<file path="src/rtl/dcache_store_port_pkg.sv">
// Shared constants and state type for the store-port data cache.
package dcache_store_port_pkg;

  localparam int DC_ADDR_WIDTH = 32;
  localparam int DC_DATA_WIDTH = 32;
  localparam int DC_NLINES     = 4;

  typedef enum logic {
    ST_IDLE = 1'b0,
    ST_WB   = 1'b1
  } dc_state_e;

endpackage

</file>
<file path="src/rtl/dcache_store_port.sv">
// Direct-mapped write-back cache of one-word lines fed by the store buffer;
// dirty victims leave through a valid/ready port, loads get a registered lookup.
module dcache_store_port
  import dcache_store_port_pkg::*;
#(
  parameter int ADDR_WIDTH = DC_ADDR_WIDTH,
  parameter int DATA_WIDTH = DC_DATA_WIDTH,
  parameter int NLINES     = DC_NLINES
) (
  input  logic                             clk,
  input  logic                             reset,
  input  logic                             sb_valid,
  input  logic [ADDR_WIDTH+DATA_WIDTH-1:0] sb_entry,
  output logic                             sb_ack,
  input  logic                             ld_valid,
  input  logic [ADDR_WIDTH-1:0]            ld_addr,
  output logic                             cache_hit,
  output logic [DATA_WIDTH-1:0]            ld_data,
  output logic                             mem_req,
  output logic [ADDR_WIDTH-1:0]            mem_addr,
  output logic [DATA_WIDTH-1:0]            mem_wdata,
  input  logic                             mem_ready
);

  localparam int IDXW = $clog2(NLINES);
  localparam int TAGW = ADDR_WIDTH - IDXW - 2;
  localparam logic [ADDR_WIDTH-1:0] WORD_MASK = ~{{(ADDR_WIDTH-2){1'b0}}, 2'b11};

  dc_state_e             state_q, state_d;
  logic [NLINES-1:0]     valid_q, valid_d;
  logic [NLINES-1:0]     dirty_q, dirty_d;
  logic [TAGW-1:0]       tag_q  [NLINES];
  logic [TAGW-1:0]       tag_d  [NLINES];
  logic [DATA_WIDTH-1:0] data_q [NLINES];
  logic [DATA_WIDTH-1:0] data_d [NLINES];
  logic [ADDR_WIDTH-1:0] pend_addr_q, pend_addr_d;
  logic [DATA_WIDTH-1:0] pend_data_q, pend_data_d;
  logic                  mem_req_q, mem_req_d;
  logic [ADDR_WIDTH-1:0] mem_addr_q, mem_addr_d;
  logic [DATA_WIDTH-1:0] mem_wdata_q, mem_wdata_d;
  logic                  cache_hit_q, cache_hit_d;
  logic [DATA_WIDTH-1:0] ld_data_q, ld_data_d;

  logic [ADDR_WIDTH-1:0] st_waddr, ld_waddr;
  logic [DATA_WIDTH-1:0] st_data;
  logic [IDXW-1:0]       st_idx, ld_idx, pend_idx;
  logic [TAGW-1:0]       st_tag, ld_tag, pend_tag;
  logic                  accept;

  // Word addresses with the byte offset cleared keep all compares word-granular.
  assign st_waddr = sb_entry[ADDR_WIDTH+DATA_WIDTH-1:DATA_WIDTH] & WORD_MASK;
  assign st_data  = sb_entry[DATA_WIDTH-1:0];
  assign ld_waddr = ld_addr & WORD_MASK;
  assign st_idx   = st_waddr[IDXW+1:2];
  assign st_tag   = st_waddr[ADDR_WIDTH-1:IDXW+2];
  assign ld_idx   = ld_waddr[IDXW+1:2];
  assign ld_tag   = ld_waddr[ADDR_WIDTH-1:IDXW+2];
  assign pend_idx = pend_addr_q[IDXW+1:2];
  assign pend_tag = pend_addr_q[ADDR_WIDTH-1:IDXW+2];

  assign sb_ack = reset && (state_q == ST_IDLE);
  assign accept = sb_valid && sb_ack;

  assign mem_req   = mem_req_q;
  assign mem_addr  = mem_addr_q;
  assign mem_wdata = mem_wdata_q;
  assign cache_hit = cache_hit_q;
  assign ld_data   = ld_data_q;

  always_comb begin
    state_d     = state_q;
    valid_d     = valid_q;
    dirty_d     = dirty_q;
    tag_d       = tag_q;
    data_d      = data_q;
    pend_addr_d = pend_addr_q;
    pend_data_d = pend_data_q;
    mem_req_d   = mem_req_q;
    mem_addr_d  = mem_addr_q;
    mem_wdata_d = mem_wdata_q;
    cache_hit_d = 1'b0;
    ld_data_d   = ld_data_q;

    case (state_q)
      ST_IDLE: begin
        if (accept) begin
          if (valid_q[st_idx] && dirty_q[st_idx] && (tag_q[st_idx] != st_tag)) begin
            // Victim leaves the array now so it stops hitting during write-back.
            pend_addr_d     = st_waddr;
            pend_data_d     = st_data;
            mem_addr_d      = {tag_q[st_idx], st_idx, 2'b00};
            mem_wdata_d     = data_q[st_idx];
            mem_req_d       = 1'b1;
            valid_d[st_idx] = 1'b0;
            state_d         = ST_WB;
          end else begin
            tag_d[st_idx]   = st_tag;
            data_d[st_idx]  = st_data;
            valid_d[st_idx] = 1'b1;
            dirty_d[st_idx] = 1'b1;
          end
        end
      end
      ST_WB: begin
        if (mem_ready) begin
          tag_d[pend_idx]   = pend_tag;
          data_d[pend_idx]  = pend_data_q;
          valid_d[pend_idx] = 1'b1;
          dirty_d[pend_idx] = 1'b1;
          mem_req_d         = 1'b0;
          state_d           = ST_IDLE;
        end
      end
      default: state_d = ST_IDLE;
    endcase

    if (ld_valid) begin
      if (accept && (st_waddr == ld_waddr)) begin
        cache_hit_d = 1'b1;
        ld_data_d   = st_data;
      end else if ((state_q == ST_WB) && (pend_addr_q == ld_waddr)) begin
        cache_hit_d = 1'b1;
        ld_data_d   = pend_data_q;
      end else begin
        cache_hit_d = valid_q[ld_idx] && (tag_q[ld_idx] == ld_tag);
        ld_data_d   = data_q[ld_idx];
      end
    end
  end

  always_ff @(posedge clk) begin
    if (!reset) begin
      state_q     <= ST_IDLE;
      valid_q     <= '0;
      dirty_q     <= '0;
      pend_addr_q <= '0;
      pend_data_q <= '0;
      mem_req_q   <= 1'b0;
      mem_addr_q  <= '0;
      mem_wdata_q <= '0;
      cache_hit_q <= 1'b0;
      ld_data_q   <= '0;
    end else begin
      state_q     <= state_d;
      valid_q     <= valid_d;
      dirty_q     <= dirty_d;
      tag_q       <= tag_d;
      data_q      <= data_d;
      pend_addr_q <= pend_addr_d;
      pend_data_q <= pend_data_d;
      mem_req_q   <= mem_req_d;
      mem_addr_q  <= mem_addr_d;
      mem_wdata_q <= mem_wdata_d;
      cache_hit_q <= cache_hit_d;
      ld_data_q   <= ld_data_d;
    end
  end

endmodule

</file>
<file path="config.mk">
export PLATFORM = ihp-sg13g2
export DESIGN_NAME = dcache_store_port
export DESIGN_NICKNAME = d
export VERILOG_FILES = /design/src/rtl/dcache_store_port_pkg.sv /design/src/rtl/dcache_store_port.sv
export SDC_FILE = /design/constraint.sdc
export NUM_CORES = 1
export LEC_CHECK = 0
export BUFFER_PORTS_ARGS = -buffer_cell sg13g2_buf_2
export CAP_MARGIN = 10
export CORE_MARGIN = 24
export CORE_UTILIZATION = 44
export DETAILED_ROUTE_END_ITERATION = 16
export GPL_ROUTABILITY_DRIVEN = 0
export SETUP_SLACK_MARGIN = 0.1
export SYNTH_ARGS = -nofsm -noshare
export SYNTH_HDL_FRONTEND = slang
export SYNTH_SLANG_ARGS = --single-unit
</file>
<file path="constraint.sdc">
create_clock -name clk -period 2.3 [get_ports clk]
set_input_delay 0.23 -clock clk [delete_from_list [all_inputs] [get_ports clk]]
set_output_delay 0.23 -clock clk [all_outputs]
set_load 0.05 [all_outputs]
</file>
==> flow_summary.toml, run 1 <==
[finish]
ff_latch_area_sq_mm = 0.0198
finish.net_count = 3500
num_antenna_cells = 0
final_core_utilization_pct = 53.7
post_route_cells_drive_above_1_share_pct = 11.9
fillCellCount = 5478
area_delta_synth_final_pct = 19.5
multi_input_area_sq_mm = 0.0200

[sta]
rsz0062_at_grt = "false"
fmaxAchievable_mhz = 482
fin_hold_ws_ns = 0.130
layout_worst_path_cycle_share_pct = 90.1
final_hold_viol_count = 0
slew_at_the_pin_with_the_worst_max_slew_slack_ns = 0.590
slew_headroom_pct = 76.5
fanout_violations = 0
postLayoutSetupSlackWorst_ns = 0.227
drv_slew = 0
report.final.setup_viol = 0
fin_crit_ns = 2.07
skew_ns = 0.00841

[clock_tree]
clock_path_buffers = 3
cts_num_sinks = 405
postCtsSetupBuffers = 0
tritoncts = "done"
clkLatencyLatePin_ns = 0.30
cts_buffer_count = 60
clk_pin_slew_worst_paths_ns = 0.03
postCtsResizedCells = 0
clk_root_buffer_cell = "sg13g2_buf_16"
cts-htree-levels = 3
holdBufCountCts = 0

[worst_setup_path]
cp_slowest_stage_delay_ns = 0.24
critical_path.startpoint = "sb_entry[35]"
r2r.worst_path.cells = 11
crit-reg2reg-launch = "tag_q[46]$_DFFE_PP_"
ff2ff_setup_slack_ns = 0.28
timing.rr.end = "tag_q[97]$_DFFE_PP_"
crit_path_end_kind = "flip-flop"
timing.critical_path.to = "tag_q[97]$_DFFE_PP_"
critPathArrivalTime_ns = 2.23
cp.required_ns = 2.46
critPathLaunchType = "input port"
cell_type_of_the_slowest_stage_on_the_worst_timing_path = "sg13g2_nor4_2"
cell_chain_of_the_critical_path = "buf_2 -> buf_8 -> buf_4 -> mux4_1 -> xnor2_1 -> nand4_1 -> nor4_2 -> a21o_2 -> nand2b_1 -> buf_4 -> buf_2 -> a22oi_1"
worstPathMaxFanout = 8
critical_path_class = "input port to flip-flop"

[yosys]
ys_top_cells_by_count = "sg13g2_o21ai_1 (494), sg13g2_nand2_1 (442), sg13g2_dfrbpq_1 (405), sg13g2_a22oi_1 (240), sg13g2_inv_1 (186)"
synthesis.yosys.warnings = 1
synth.yosys.seq_area_share_pct = 45.1
synth.largest_area_cell = "sg13g2_dfrbpq_1"
postSynthRegisterBits = 405
synthesis.instances = 2595
count_of_different_cell_masters_after_synthesis = 32
yosys.area.top_type_share_pct = 45.1
synth.area.top_cells = "sg13g2_dfrbpq_1 (45%), sg13g2_mux4_1 (10%), sg13g2_o21ai_1 (10%), sg13g2_nand2_1 (7.3%), sg13g2_a22oi_1 (5.9%)"
synth.most_common_cell = "sg13g2_o21ai_1"
synth_ff_type = "sg13g2_dfrbpq_1"
syn_area_per_cell_sq_um = 16.9
synthesis.area_sq_mm = 0.0440

[floorplanning]
dieWidth_microns = 364
placementRows = 82
core_sq_mm = 0.0979
die-area_sq_mm = 0.133
initial_utilization_pct = 44.9
floorplan.io_pins = 200
die_h_microns = 364
number_of_tap_cells_added_at_floorplan = 0

[placed_design]
io_buffer_count = 193
pre_cts_ws_ns = -0.0672
dp.final_hpwl_microns = 88500

[detailed_routing]
drt_wl_total_microns = 112000
detail_route.wl_per_cell_microns = 32.9
route.antenna.remaining_nets = 0
first_iter_violations = 1413
num_vias = 21590
detail_route.first_pass.iterations = 5
drcViolationCount = 0
vias_per_cell = 6.34

[job]
count_of_maximum_capacitance_violations = 0

[outcome]
outcome = "finished clean"

[power]
power.static_leakage_nw = 3140
worst_vdd_ir_uv = 10200
report.power.total_w = 0.0199
power.density_mw_per_mm2 = 379

[global_route]
grt_antenna_before_repair = 0
global_route_wire_length_before_repair_microns = 165000
grt_start_max_net_pins = 9
overflow = 0
first_global_vias = 21866
gr-usage-all-layers_pct = 10.7

[worst_hold_path]
min-delay-path-class = "input port to flip-flop"
==> where the power goes <==
| part | total [W] | internal, W | switching, W |
|---|---|---|---|
| Combinational | 0.00256 | 0.00117 | 0.00139 |
| Clock | 0.00635 | 0.00414 | 0.00221 |
| Sequential | 0.0110 | 0.0105 | 0.000456 |
==> worst min-delay path by stage <==
stage                       startpoint                     endpoint  slack [ns]  depth (start not counted)
6_report                   sb_entry[6]  pend_data_q[6]$_SDFFE_PN0P_        0.13                          3
5_1_grt                    sb_entry[9]  pend_data_q[9]$_SDFFE_PN0P_        0.08                          3
4_1_cts                    sb_entry[2]  pend_data_q[2]$_SDFFE_PN0P_        0.06                          3
3_5_place_dp   dirty_q[2]$_SDFFE_PN0P_      dirty_q[2]$_SDFFE_PN0P_        0.28                          2
3_3_place_gp   dirty_q[2]$_SDFFE_PN0P_      dirty_q[2]$_SDFFE_PN0P_        0.28                          2
2_1_floorplan  dirty_q[2]$_SDFFE_PN0P_      dirty_q[2]$_SDFFE_PN0P_        0.26                          2
==> kinds of logic after synthesis <==
group / synth area share (%)
other cells: 0.0330
xor+xnor: 3.86
mux: 11.8
buf+inv: 9.47
flops: 45.1
simple gates: 13.2
compound gates: 16.4
==> through the flow <==
stage	instance area, sq um	instances	TNS, ns
after floorplan	46900	3000	0
after global placement	49600	3337	-0.146
after detailed placement	49600	3337	-1.67
after CTS	52500	3403	0
after global routing	52500	3403	0
final	52500	3403	0
==> per-layer routing <==
metal | vias up | wire (microns) | GRT usage, %
Metal3 | 862 | 50800 | 17.6
Metal4 | 20 | 6740 | 0.679
Metal5 | - | 295 | 0.0539
Metal1 | 10693 | - | -
Metal2 | 10015 | 54000 | 25.4
==> state kept, by name, summed over array words and instances (netlist names) <==
register / cells
cache_hit: 1
data_q: 128
dirty_q: 4
ld_data: 32
mem_addr: 28
mem_req: 1
mem_wdata: 32
pend_addr_q: 30
pend_data_q: 32
state_q: 1
tag_q: 112
valid_q: 4
==> placed cells by master, fill, tap and decap left out, types with 2 or more instances in the layout <==
cell type          n
sg13g2_xor2_1     49
sg13g2_o21ai_1   494
sg13g2_buf_8      40
sg13g2_tiehi     405
sg13g2_nor4_1     21
sg13g2_mux2_1     33
sg13g2_nand2b_1   62
sg13g2_mux4_1    121
sg13g2_a21oi_1    13
sg13g2_buf_1     268
sg13g2_nand3_1     7
sg13g2_nor4_2      2
sg13g2_and2_1      3
sg13g2_a22oi_1   240
sg13g2_inv_1     186
sg13g2_xnor2_1    68
sg13g2_buf_16     66
sg13g2_buf_2     253
sg13g2_nor3_1      7
sg13g2_nand3b_1   33
sg13g2_nand2_1   442
sg13g2_tielo       2
sg13g2_dfrbpq_1  405
sg13g2_nand4_1    24
sg13g2_buf_4      42
sg13g2_nor2_1     72
sg13g2_and4_1      2
sg13g2_nor2b_1     6
sg13g2_or2_1      34
==> cell type report <==
type                       count  area share, %
sequential                   405           37.8
timing repair buffer         603           11.1
tie                          407           5.62
multi-input combinational   1736           38.0
inverter                     186           1.93
clock buffer                  66           5.66
==> worst max-delay path, delay by kind of cell <==
kind / cells / cell delay, ns
AND/OR/NAND/NOR: 3 / 0.60
multiplexers: 1 / 0.20
XOR/XNOR: 1 / 0.16
buffers and inverters: 5 / 0.70
AO/OA/AOI/OAI: 2 / 0.32
Power figures use the tool's default switching activity.
==> inputs of run 2 (changes only) <==
- CORE_UTILIZATION: 44 -> 61
- PLACE_DENSITY: default -> 0.83
==> run 2 against run 1 <==
Effect of this change: first-iteration DRC count up 53%; worst setup slack worse by 0.0021 ns; utilization up 20 points; critical path depth unchanged; highest routed layer unchanged; clock-buffer cell count unchanged; sequential cell count unchanged; design area down 0.65%; combinational power up 2%; global-route usage up 3.4 points; clock power down 6.5%.
==> flow_summary.toml, run 2 (same netlist as run 1, synthesis figures left out) <==
[finish]
num_antenna_cells = 0
post_route_cells_drive_above_1_share_pct = 11.9
area_delta_synth_final_pct = 18.7
final_cell_mix = "sg13g2_o21ai_1 (494), sg13g2_nand2_1 (442), sg13g2_dfrbpq_1 (405), sg13g2_tiehi (405), sg13g2_buf_1 (257)"
largest_register_ff_count = 128
final_cell_count_no_fill = 3390
largest_register = "data_q"
ff_latch_area_sq_mm = 0.0198
finish.net_count = 3487
multi_input_area_sq_mm = 0.0200
largest_registers = "data_q: 128 flops, tag_q: 112 flops"
fillCellCount = 2959
layout.cells.most_common = "sg13g2_o21ai_1"

[floorplanning]
initial_utilization_pct = 61.9
die_h_microns = 316
placementRows = 70
dieWidth_microns = 316
floorplan.io_pins = 200
core_sq_mm = 0.0710
number_of_tap_cells_added_at_floorplan = 0
die-area_sq_mm = 0.100

[sta]
fmaxAchievable_mhz = 482
drv_slew = 0
final_hold_viol_count = 0
skew_ns = 0.0161
report.final.setup_viol = 0
fin_crit_ns = 2.08
slew_at_the_pin_with_the_worst_max_slew_slack_ns = 0.397
finalSetupTns_ns = 0
fanout_violations = 0
layout_worst_path_cycle_share_pct = 90.2
rsz0062_at_grt = "false"
slew_headroom_pct = 84.2

[worst_hold_path]
worst_hold_path.num_cells = 3
hold_start = "sb_entry[4]"
min-delay-path-class = "input port to flip-flop"
hold_path_end = "pend_data_q[4]$_SDFFE_PN0P_"

[detailed_routing]
drcViolationCount = 0
detail_route.wl_per_cell_microns = 32.9
num_vias = 22870
vias_per_cell = 6.75
drt_wl_total_microns = 111000
detail_route.first_pass.iterations = 5
route.antenna.remaining_nets = 0
first_iter_violations = 2160

[placed_design]
io_buffer_count = 193
dp.final_hpwl_microns = 87200
placed_cells_incl_taps = 3324

[worst_setup_path]
critPathLaunchType = "input port"
timing.rr.end = "ld_data[20]$_SDFFE_PN0P_"
crit_path_end_kind = "flip-flop"
cp.required_ns = 2.50
critical_path.most_common_cell = "sg13g2_buf_4"
critical_path_class = "input port to flip-flop"
ff2ff_setup_slack_ns = 0.23
critPathArrivalTime_ns = 2.28
cell_type_of_the_slowest_stage_on_the_worst_timing_path = "sg13g2_nand4_1"
r2r.worst_path.cells = 9
worstPathMaxFanout = 8
cell_chain_of_the_critical_path = "buf_2 -> buf_8 -> buf_4 -> mux4_1 -> xnor2_1 -> nand4_1 -> nor4_2 -> a21o_2 -> nand2b_1 -> buf_4 -> buf_1 -> a22oi_1"
crit-reg2reg-launch = "pend_addr_q[9]$_SDFFE_PN0P_"
cp_slowest_stage_delay_ns = 0.30

[clock_tree]
tritoncts = "done"
clkLatencyLatePin_ns = 0.36
cts-htree-levels = 3
postCtsResizedCells = 0
cts_buffer_count = 60
clk_pin_slew_worst_paths_ns = 0.03
postCtsSetupBuffers = 0
holdBufCountCts = 0
clock_path_buffers = 3
clk_root_buffer_cell = "sg13g2_buf_8"
cts_num_sinks = 405

[power]
power.static_leakage_nw = 1560
power.density_mw_per_mm2 = 375
worst_vdd_ir_uv = 18500
report.power.total_w = 0.0196

[global_route]
overflow = 0
first_global_vias = 21952
grt_start_max_net_pins = 9
gr-usage-all-layers_pct = 14.1
grt_antenna_before_repair = 0
global_route_wire_length_before_repair_microns = 165000

[outcome]
outcome = "finished clean"

[job]
count_of_maximum_capacitance_violations = 0
-- run 2: cell types whose count changed in the layout (fill, tap and decap cells not counted), sizes merged --
cell / previous run / this run
buf: 669 / 656
-- run 2: stage by stage --
stage	hold WS (ns)	area (sq um)	utilization [%]	setup WS, ns
after global routing	0.0318	52200	73.5	0.122
after floorplan	0.263	46900	-	0.553
after global placement	0.278	49400	69.6	0.00982
after CTS	0.0316	52200	73.5	0.275
after detailed placement	0.280	49400	69.6	-0.0786
final	0.0654	52200	73.5	0.225
-- run 2: worst max-delay path by stage --
| stage | cells past startpoint | start | to | slack [ns] |
|---|---|---|---|---|
| after floorplan | 13 | sb_entry[34] | data_q[64]$_DFFE_PP_ | 0.55 |
| after global placement | 13 | sb_entry[34] | tag_q[105]$_DFFE_PP_ | 0.01 |
| after detailed placement | 12 | sb_entry[35] | data_q[125]$_DFFE_PP_ | -0.08 |
| after CTS | 12 | sb_entry[35] | data_q[125]$_DFFE_PP_ | 0.28 |
| after global routing | 9 | pend_addr_q[8]$_SDFFE_PN0P_ | ld_data[17]$_SDFFE_PN0P_ | 0.12 |
| final | 12 | sb_entry[35] | data_q[125]$_DFFE_PP_ | 0.22 |
-- run 2: routing by layer --
layer | track usage [%] | up-vias | wire length (microns)
Metal5 | 0.0964 | - | 547
Metal4 | 2.14 | 59 | 12500
Metal3 | 20.6 | 1597 | 45400
Metal2 | 35.4 | 10551 | 52900
Metal1 | - | 10663 | -
-- run 2: layout make-up --
cell class	count	share of cell area [%]
Tie cell	407	5.66
Multi-Input combinational cell	1736	38.2
Timing Repair Buffer	590	10.9
Inverter	186	1.94
Clock buffer	66	5.32
Sequential cell	405	38.0
-- run 2: worst max-delay path: cells and delay by family --
family                 cells  cell delay, ns
AO/OA/AOI/OAI              2            0.34
multiplexers               1            0.16
AND/OR/NAND/NOR            3            0.67
buffers and inverters      5            0.71
XOR/XNOR                   1            0.17
-- run 2: power by group --
| group | internal, W | switching [W] | total (W) |
|---|---|---|---|
| Sequential | 0.0105 | 0.000489 | 0.0110 |
| Clock | 0.00383 | 0.00211 | 0.00594 |
| Combinational | 0.00116 | 0.00144 | 0.00260 |
| Total | 0.0155 | 0.00404 | 0.0196 |
==> inputs of run 3 (changes only) <==
- RECOVER_POWER: default -> 100
==> run 3 against run 2 <==
Effect of this change: sequential power about the same; design area down 0.96%; clock-buffer cell count stayed put; maximum frequency shrank 5.1%; global-route usage did not move; hold slack better by 0.0044 ns; non-clock buffer count is the same; sequential share of layout area rose by 0.37 points; routed wire length about the same; worst setup slack worse by 0.11 ns; register-to-register slack lost 0.07 ns; combinational power about the same.
==> flow_summary.toml, run 3 (same netlist as run 1, synthesis figures left out) <==
[sta]
drv_slew = 0
fanout_violations = 0
rsz0062_at_grt = "false"
fin_hold_ws_ns = 0.0698
layout_worst_path_cycle_share_pct = 95.0
finalSetupTns_ns = 0
final_hold_viol_count = 0
skew_ns = 0.0136
slew_headroom_pct = 83.5
fmaxAchievable_mhz = 457
fin_crit_ns = 2.19
report.final.setup_viol = 0
slew_at_the_pin_with_the_worst_max_slew_slack_ns = 0.415
postLayoutSetupSlackWorst_ns = 0.114

[finish]
largest_registers = "data_q: 128 flops, tag_q: 112 flops"
num_antenna_cells = 0
post_route_cells_drive_above_1_share_pct = 7.40
area_delta_synth_final_pct = 17.6
largest_register_ff_count = 128
largest_register = "data_q"
layout.cells.most_common = "sg13g2_o21ai_1"
finish.net_count = 3487
final_cell_mix = "sg13g2_o21ai_1 (494), sg13g2_nand2_1 (442), sg13g2_buf_1 (408)"

[floorplanning]
die_h_microns = 316
initial_utilization_pct = 61.9
die-area_sq_mm = 0.100
floorplan.io_pins = 200
dieWidth_microns = 316
core_sq_mm = 0.0710
placementRows = 70
number_of_tap_cells_added_at_floorplan = 0

[power]
power.density_mw_per_mm2 = 378
power.static_leakage_nw = 1570
worst_vdd_ir_uv = 18500

[placed_design]
dp.final_hpwl_microns = 87200
io_buffer_count = 193
pre_cts_ws_ns = -0.0786

[clock_tree]
cts_num_sinks = 405
cts-htree-levels = 3
clkLatencyLatePin_ns = 0.35
postCtsSetupBuffers = 0
tritoncts = "done"
cts_buffer_count = 60
clock_path_buffers = 3
clk_pin_slew_worst_paths_ns = 0.03
clk_root_buffer_cell = "sg13g2_buf_8"
postCtsResizedCells = 0
holdBufCountCts = 0

[detailed_routing]
detail_route.wl_per_cell_microns = 32.9
vias_per_cell = 6.74
drcViolationCount = 0
routedLengthmetal2_microns = 53100
num_vias = 22836
first_iter_violations = 2049
route.antenna.remaining_nets = 0
drt_wl_total_microns = 111000
routed-wl-metal3_microns = 45600
detail_route.first_pass.iterations = 7
metal4_wirelength_microns = 12200

[worst_setup_path]
worstPathMaxFanout = 8
crit_path_end_kind = "flip-flop"
critical_path_class = "input port to flip-flop"
critPathArrivalTime_ns = 2.40
critPathLaunchType = "input port"
crit-reg2reg-launch = "tag_q[26]$_DFFE_PP_"
critical_path.startpoint = "sb_entry[35]"
cp.required_ns = 2.51

[global_route]
first_global_vias = 21952
gr-usage-all-layers_pct = 14.1
grt_antenna_before_repair = 0
global_route_wire_length_before_repair_microns = 165000
grt_start_max_net_pins = 9
overflow = 0

[outcome]
outcome = "finished clean"

[worst_hold_path]
min-delay-path-class = "input port to flip-flop"
hold_start = "sb_entry[8]"

[job]
count_of_maximum_capacitance_violations = 0
==> run 3: cell types whose count changed in the layout (fill, tap and decap cells not counted) <==
cell           change
sg13g2_buf_4      -24
sg13g2_nor4_2      -1
sg13g2_buf_2     -121
sg13g2_buf_1     +151
sg13g2_nor4_1      +1
sg13g2_buf_8       -6
==> run 3: stage by stage <==
stage          area [sq um]  util, %  std cells  power [W]
2_1_floorplan         46900        -       3000     0.0127
3_3_place_gp          49400     69.6       3324     0.0134
3_5_place_dp          49400     69.6       3324     0.0136
4_1_cts               52200     73.5       3390     0.0195
5_1_grt               51700     72.8       3390     0.0200
6_report              51700     72.8       3390     0.0195
==> run 3: routing by layer <==
layer / GRT usage [%] / vias up / share of wire [%]
Metal4: 2.14 / 54 / 11
Metal3: 20.6 / 1561 / 41
Metal2: 35.4 / 10549 / 48
Metal1: - / 10672 / -
Metal5: 0.0964 / - / 0.52
==> run 3: worst max-delay path, stage by stage <==
cell and delay, ns:
sg13g2_buf_2 0.17, sg13g2_buf_8 0.16, sg13g2_buf_4 0.12, sg13g2_mux4_1 0.16
sg13g2_xnor2_1 0.15, sg13g2_nand4_1 0.28, sg13g2_nor4_1 0.30, sg13g2_a21o_2 0.24
sg13g2_buf_1 0.13, sg13g2_buf_2 0.13, sg13g2_buf_1 0.20, sg13g2_a22oi_1 0.11
==> run 3: where the power goes <==
part	total, W	internal [W]	switching [W]
Combinational	0.00257	0.00114	0.00144
Clock	0.00593	0.00383	0.00210
Sequential	0.0110	0.0105	0.000488
Total	0.0195	0.0155	0.00403
==> run 3: path summary, 6_finish.rpt <==
path	endpoint	slack, ns	cells past startpoint
worst max-delay path	tag_q[25]$_DFFE_PP_	0.11	12
worst min-delay path	pend_data_q[8]$_SDFFE_PN0P_	0.07	3
worst max register to register	mem_addr[16]$_SDFFE_PN0P_	0.16	11
worst min register to register	dirty_q[2]$_SDFFE_PN0P_	0.28	2
==> run 3: cell type report <==
cell class                      count  area [sq um]
Multi-Input combinational cell   1736         19900
Sequential cell                   405         19800
Fill cell                        3062         19300
Timing Repair Buffer              590          5180
Tie cell                          407          2950
Clock buffer                       66          2780
Inverter                          186          1010
